[src/rtl/nco_pkg.sv]
// Shared types and constants for the NCO phase feeder and its cordic instance.
package nco_pkg;

  typedef enum logic {
    IDLE = 1'b0,
    RUN  = 1'b1
  } state_t;

  localparam int PH_BITS_DEF = 32;
  localparam int XY_BITS_DEF = 12;

  // 1/1.6468 in Q0.16; pre-scaling by it keeps the rotated vector inside full scale
  localparam int CORDIC_GAIN_INV_Q16 = 39797;
  localparam int AMP_DEF             = (2047 * CORDIC_GAIN_INV_Q16) >>> 16;

endpackage

[src/rtl/nco_rate_div.sv]
// Sample-rate down-counter: ticks at zero and reloads with the divider minus one.
module nco_rate_div #(
  parameter int DIV_BITS = 16
) (
  input  logic                clock,
  input  logic                reset,
  input  logic                clear,
  input  logic                enable,
  input  logic [DIV_BITS-1:0] load,
  output logic                tick
);

  logic [DIV_BITS-1:0] cnt_reg;

  assign tick = (cnt_reg == '0);

  always_ff @(posedge clock) begin
    if (reset || clear) begin
      cnt_reg <= '0;
    end else if (enable) begin
      cnt_reg <= tick ? load : cnt_reg - DIV_BITS'(1);
    end
  end

endmodule

[src/rtl/nco_phase_gen.sv]
// Paced phase-sample generator feeding a ROTATE-mode cordic to form a cos/sin NCO.
module nco_phase_gen
  import nco_pkg::*;
#(
  parameter int XY_BITS  = XY_BITS_DEF,
  parameter int PH_BITS  = PH_BITS_DEF,
  parameter int DIV_BITS = 16,
  parameter int CNT_BITS = 16,
  parameter int AMP      = AMP_DEF
) (
  input  logic                      clock,
  input  logic                      reset,
  input  logic                      cfg_valid,
  output logic                      cfg_ready,
  input  logic [PH_BITS-1:0]        cfg_freq,
  input  logic [PH_BITS-1:0]        cfg_phase,
  input  logic [DIV_BITS-1:0]       cfg_div,
  input  logic [CNT_BITS-1:0]       cfg_count,
  input  logic                      stop,
  output logic                      ivalid,
  output logic signed [XY_BITS-1:0] x_i,
  output logic signed [XY_BITS-1:0] y_i,
  output logic [PH_BITS-1:0]        z_i,
  output logic                      busy,
  output logic                      done
);

  state_t               state_reg, state_next;
  logic [PH_BITS-1:0]   acc_reg, acc_next;
  logic [PH_BITS-1:0]   freq_reg, freq_next;
  logic [PH_BITS-1:0]   phase_reg, phase_next;
  logic [DIV_BITS-1:0]  div_reg, div_next;
  logic [CNT_BITS-1:0]  rem_reg, rem_next;
  logic                 cont_reg, cont_next;
  logic                 ivalid_next, done_next;
  logic [XY_BITS-1:0]   x_next, y_next;
  logic [PH_BITS-1:0]   z_next;
  logic                 tick;
  logic                 in_run;

  assign in_run    = (state_reg == RUN);
  assign busy      = in_run;
  assign cfg_ready = !reset && (state_reg == IDLE);

  // Held cleared while idle, so the first tick lands on the edge after acceptance
  nco_rate_div #(
    .DIV_BITS(DIV_BITS)
  ) u_rate_div (
    .clock (clock),
    .reset (reset),
    .clear (!in_run),
    .enable(in_run),
    .load  (div_reg - DIV_BITS'(1)),
    .tick  (tick)
  );

  always_comb begin
    state_next  = state_reg;
    acc_next    = acc_reg;
    freq_next   = freq_reg;
    phase_next  = phase_reg;
    div_next    = div_reg;
    rem_next    = rem_reg;
    cont_next   = cont_reg;
    ivalid_next = 1'b0;
    done_next   = 1'b0;
    x_next      = x_i;
    y_next      = y_i;
    z_next      = z_i;
    case (state_reg)
      IDLE: begin
        if (cfg_valid) begin
          freq_next  = cfg_freq;
          phase_next = cfg_phase;
          div_next   = (cfg_div == '0) ? DIV_BITS'(1) : cfg_div;
          rem_next   = cfg_count;
          cont_next  = (cfg_count == '0);
          acc_next   = '0;
          state_next = RUN;
        end
      end
      RUN: begin
        // An abort takes priority over any sample due on the same edge
        if (stop) begin
          state_next = IDLE;
        end else if (tick) begin
          ivalid_next = 1'b1;
          z_next      = acc_reg + phase_reg;
          x_next      = XY_BITS'(AMP);
          y_next      = '0;
          acc_next    = acc_reg + freq_reg;
          if (!cont_reg) begin
            rem_next = rem_reg - CNT_BITS'(1);
            if (rem_reg == CNT_BITS'(1)) begin
              state_next = IDLE;
              done_next  = 1'b1;
            end
          end
        end
      end
      default: state_next = IDLE;
    endcase
  end

  always_ff @(posedge clock) begin
    if (reset) begin
      state_reg <= IDLE;
      acc_reg   <= '0;
      freq_reg  <= '0;
      phase_reg <= '0;
      div_reg   <= DIV_BITS'(1);
      rem_reg   <= '0;
      cont_reg  <= 1'b0;
      ivalid    <= 1'b0;
      done      <= 1'b0;
      x_i       <= '0;
      y_i       <= '0;
      z_i       <= '0;
    end else begin
      state_reg <= state_next;
      acc_reg   <= acc_next;
      freq_reg  <= freq_next;
      phase_reg <= phase_next;
      div_reg   <= div_next;
      rem_reg   <= rem_next;
      cont_reg  <= cont_next;
      ivalid    <= ivalid_next;
      done      <= done_next;
      x_i       <= x_next;
      y_i       <= y_next;
      z_i       <= z_next;
    end
  end

endmodule

[config.mk]
export PLATFORM = ihp-sg13g2
export DESIGN_NAME = nco_phase_gen
export DESIGN_NICKNAME = d
export VERILOG_FILES = /design/src/rtl/nco_pkg.sv /design/src/rtl/nco_rate_div.sv /design/src/rtl/nco_phase_gen.sv
export SDC_FILE = /design/constraint.sdc
export NUM_CORES = 1
export LEC_CHECK = 0
export BUFFER_PORTS_ARGS = -buffer_cell sg13g2_buf_4
export CAP_MARGIN = 20
export CORE_UTILIZATION = 38
export DETAILED_ROUTE_END_ITERATION = 7
export HOLD_SLACK_MARGIN = 0.1
export PLACE_DENSITY = 0.67
export SLEW_MARGIN = 0
export SYNTH_ARGS = -nofsm -noshare
export SYNTH_HDL_FRONTEND = slang
export SYNTH_SLANG_ARGS = --single-unit
[constraint.sdc]
create_clock -name clock -period 2.8 [get_ports clock]
set_input_delay 0.42 -clock clock [delete_from_list [all_inputs] [get_ports clock]]
set_output_delay 0.42 -clock clock [all_outputs]
set_load 0.03 [all_outputs]
==> flow_summary.yaml <==
outcome:
  status: "finished with violations"
  violations: "fanout limit"
timing:
  slew_headroom_pct: 84.96
  slew_viol_final: 0
  fmax_mhz: 395.9
  fin_crit_sh_pct: 90.21
  skew_ns: 0.02539
  hold_viol: 0
  setup_tns_ns: 0
  period_minus_slack_ns: 2.526
  rsz0062_at_grt: "no"
  hold_slack_ns: 0.2055
  fanout_violations: 1
  setup_viol: 0
  worst_pin_slew_ns: 0.3772
logic_synthesis:
  netlist_area_um2: 21210
  netlist_top_cells_area: "dfrbpq_1 42%, nand2_1 9.0%, a21oi_1 8.7%"
  synth_top_cell_by_area: "dfrbpq_1"
  synth_comb_area_leader: "simple AND/OR/NAND/NOR gates"
  syn_avg_cell_area_um2: 14.17
  synth-seq-area-share_pct: 41.81
  synth_compound_area_share_pct: 18.94
  synth_cell_types: 41
  synthSimpleGateAreaFrac_pct: 23.77
  synthXorXnorAreaFrac_pct: 6.845
  synth_top_area_share_pct: 41.81
  syn_inst: 1497
  synth.area.mux_share_pct: 0.2567
  synth_seq_cells: 181
  yosys_warnings: 1
flow_run:
  drv_cap: 0
finish:
  synthToLayoutAreaGrowth_pct: 21.11
  stdcell_count: 1870
  antenna_cells: 0
  fin_area_um2: 25690
  layout_common_cells: "262 x nand2_1, 204 x a21oi_1, 181 x dfrbpq_1, 181 x tiehi, 142 x buf_4"
  fillers: 3352
  regArea_um2: 8867
  multi_input_area_um2: 10570
  layout_commonest_cell: "nand2_1"
  nets: 1961
  drive_gt1_share_pct: 11.55
  fin_util_pct: 46.50
detailed_routing:
  drc: 0
  vias: 10600
  drt_pass1_iterations: 5
  initialDrtViolationCount: 607
  drt_wl_total_um: 44530
  ant_nets: 0
  wire_per_inst_um: 23.81
  vias_per_cell: 5.670
floorplan:
  num_rows: 62
  dieArea_um2: 73570
  core_area_um2: 55230
  pin_count: 160
  die_w_um: 271.2
  start_util_pct: 38.40
  well_tap_count: 0
  die-height_um: 271.2
power_and_ir_drop:
  powerDensity_nw_per_um2: 315.9
  max-vdd-ir-drop_uv: 6533
  p_leak_nw: 1973
global_routing:
  antenna_found_initial: 0
  grt.total_usage_pct: 7.961
  grt_max_degree: 17
  grt_overflow: 0
  grt_pass1_wl_um: 70230
  grt_pass1_vias: 10760
placement:
  dp_hpwl_um: 35280
  io_buffers: 142
  placedCellCount: 1805
  place_area_um2: 24080
  routabilityCongestion: 0.5184
critical_path:
  worst-endpoint-arrival_ns: 2.78
  start_kind: "register"
  required_ns: 3.06
  crit_path_frequent_cell: "o21ai_1"
  cp_cell_sequence: "buf_1 > nor2_2 > nor4_1 > o21ai_1 > nand4_1 > a221oi_1 > o21ai_1 > a221oi_1 > o21ai_1 > a221oi_1 > o21ai_1 > a21o_2 > a21oi_2 > xnor2_1 > a21oi_2"
  cp_top_family: "compound AO/OA/AOI/OAI gates"
  end_kind: "register"
  cp_max_fo: 5
  critPathKind: "register to register"
  cpPeakStageDelay_ns: 0.39
  worst-path-buf-inv: 1
  cp_slowest_cell: "a221oi_1"
clock_network:
  clock_latency_ns: 0.39
  cts.sinks: 181
  numCtsBuffers: 49
  cts_tree: "built"
  htreeDepth: 5
  cts_root_buf: "buf_8"
  cts_resized: 0
  clkTransAtPathRegs_ns: 0.03
  cts_buffer_depth: 3
hold_path:
  hold_path_class: "input port to register"
## final timing paths
kind	cells after the start	slack (ns)	startpoint	to
min	3	0.21	cfg_div[1]	div_reg[1]$_SDFFE_PP0P_
max reg2reg	15	0.27	phase_reg[9]$_SDFFE_PP0P_	z_i[31]$_SDFFE_PP0P_
max	15	0.27	phase_reg[9]$_SDFFE_PP0P_	z_i[31]$_SDFFE_PP0P_
min reg2reg	2	0.30	z_i[7]$_SDFFE_PP0P_	z_i[7]$_SDFFE_PP0P_
## through the flow
stage,setup WS [ns],total power (W)
2_1_floorplan,0.7173,0.005091
4_1_cts,0.01107,0.008145
6_report,0.2741,0.008114
3_3_place_gp,0.1891,0.005496
5_1_grt,0.09371,0.008519
3_5_place_dp,0.04303,0.005547
## per-layer routing
metal	vias to the layer above	global-route usage [%]	wire, um
Metal1	5708	-	-
Metal3	216	12.68	19300
Metal2	4673	19.78	24030
Metal4	5	0.05846	1166
Metal5	-	0	33
## synth_stat cells, drive strengths merged
| library cell | n |
|---|---|
| a21o | 44 |
| a21oi | 210 |
| a221oi | 18 |
| a22oi | 39 |
| and2 | 21 |
| and3 | 4 |
| and4 | 2 |
| buf | 154 |
| dfrbpq | 181 |
| inv | 45 |
| mux2 | 3 |
| nand2 | 263 |
| nand2b | 21 |
| nand3 | 25 |
| nand3b | 9 |
| nand4 | 13 |
| nor2 | 133 |
| nor2b | 14 |
| nor3 | 53 |
| nor4 | 18 |
| o21ai | 92 |
| or2 | 24 |
| or3 | 6 |
| or4 | 3 |
| tiehi | 1 |
| tielo | 1 |
| xnor2 | 73 |
| xor2 | 27 |
## worst min-delay path: stages
cell,delay [ns]
buf_4,0.06
nand2_1,0.03
a21oi_1,0.05
## report_power, final
group / internal (W) / switching (W) / total (W)
logic: 0.000643 / 0.000984 / 0.00163
registers: 0.00377 / 0.000141 / 0.00391
clock network: 0.00171 / 0.000870 / 0.00258
## repair_timing
action / in CTS / in global routing
setup buffers: 0 / 4
hold buffers: 0 / 1
setup endpoints to repair: 0 / 11
endpoints found under the hold margin: 0 / 1
## cells by family (layout without fill, tap and decap cells)
family	Yosys count	count (layout)
muxes	3	3
AOI/OAI and AO/OA	403	403
other	2	198
xor gates and xnor gates	100	100
buffers and inverters	199	376
DFF	181	181
and+or+nand+nor	609	609
## cell type report
type / instances / area share [%]
repair buffers: 271 / 11.71
flip-flops and latches: 181 / 34.52
clock buffers: 49 / 5.856
clock inverters: 11 / 0.2331
tie cells: 198 / 5.594
inverters: 45 / 0.9536
multi-input cells: 1115 / 41.13
Note: power is estimated with default switching activity, not from simulation.
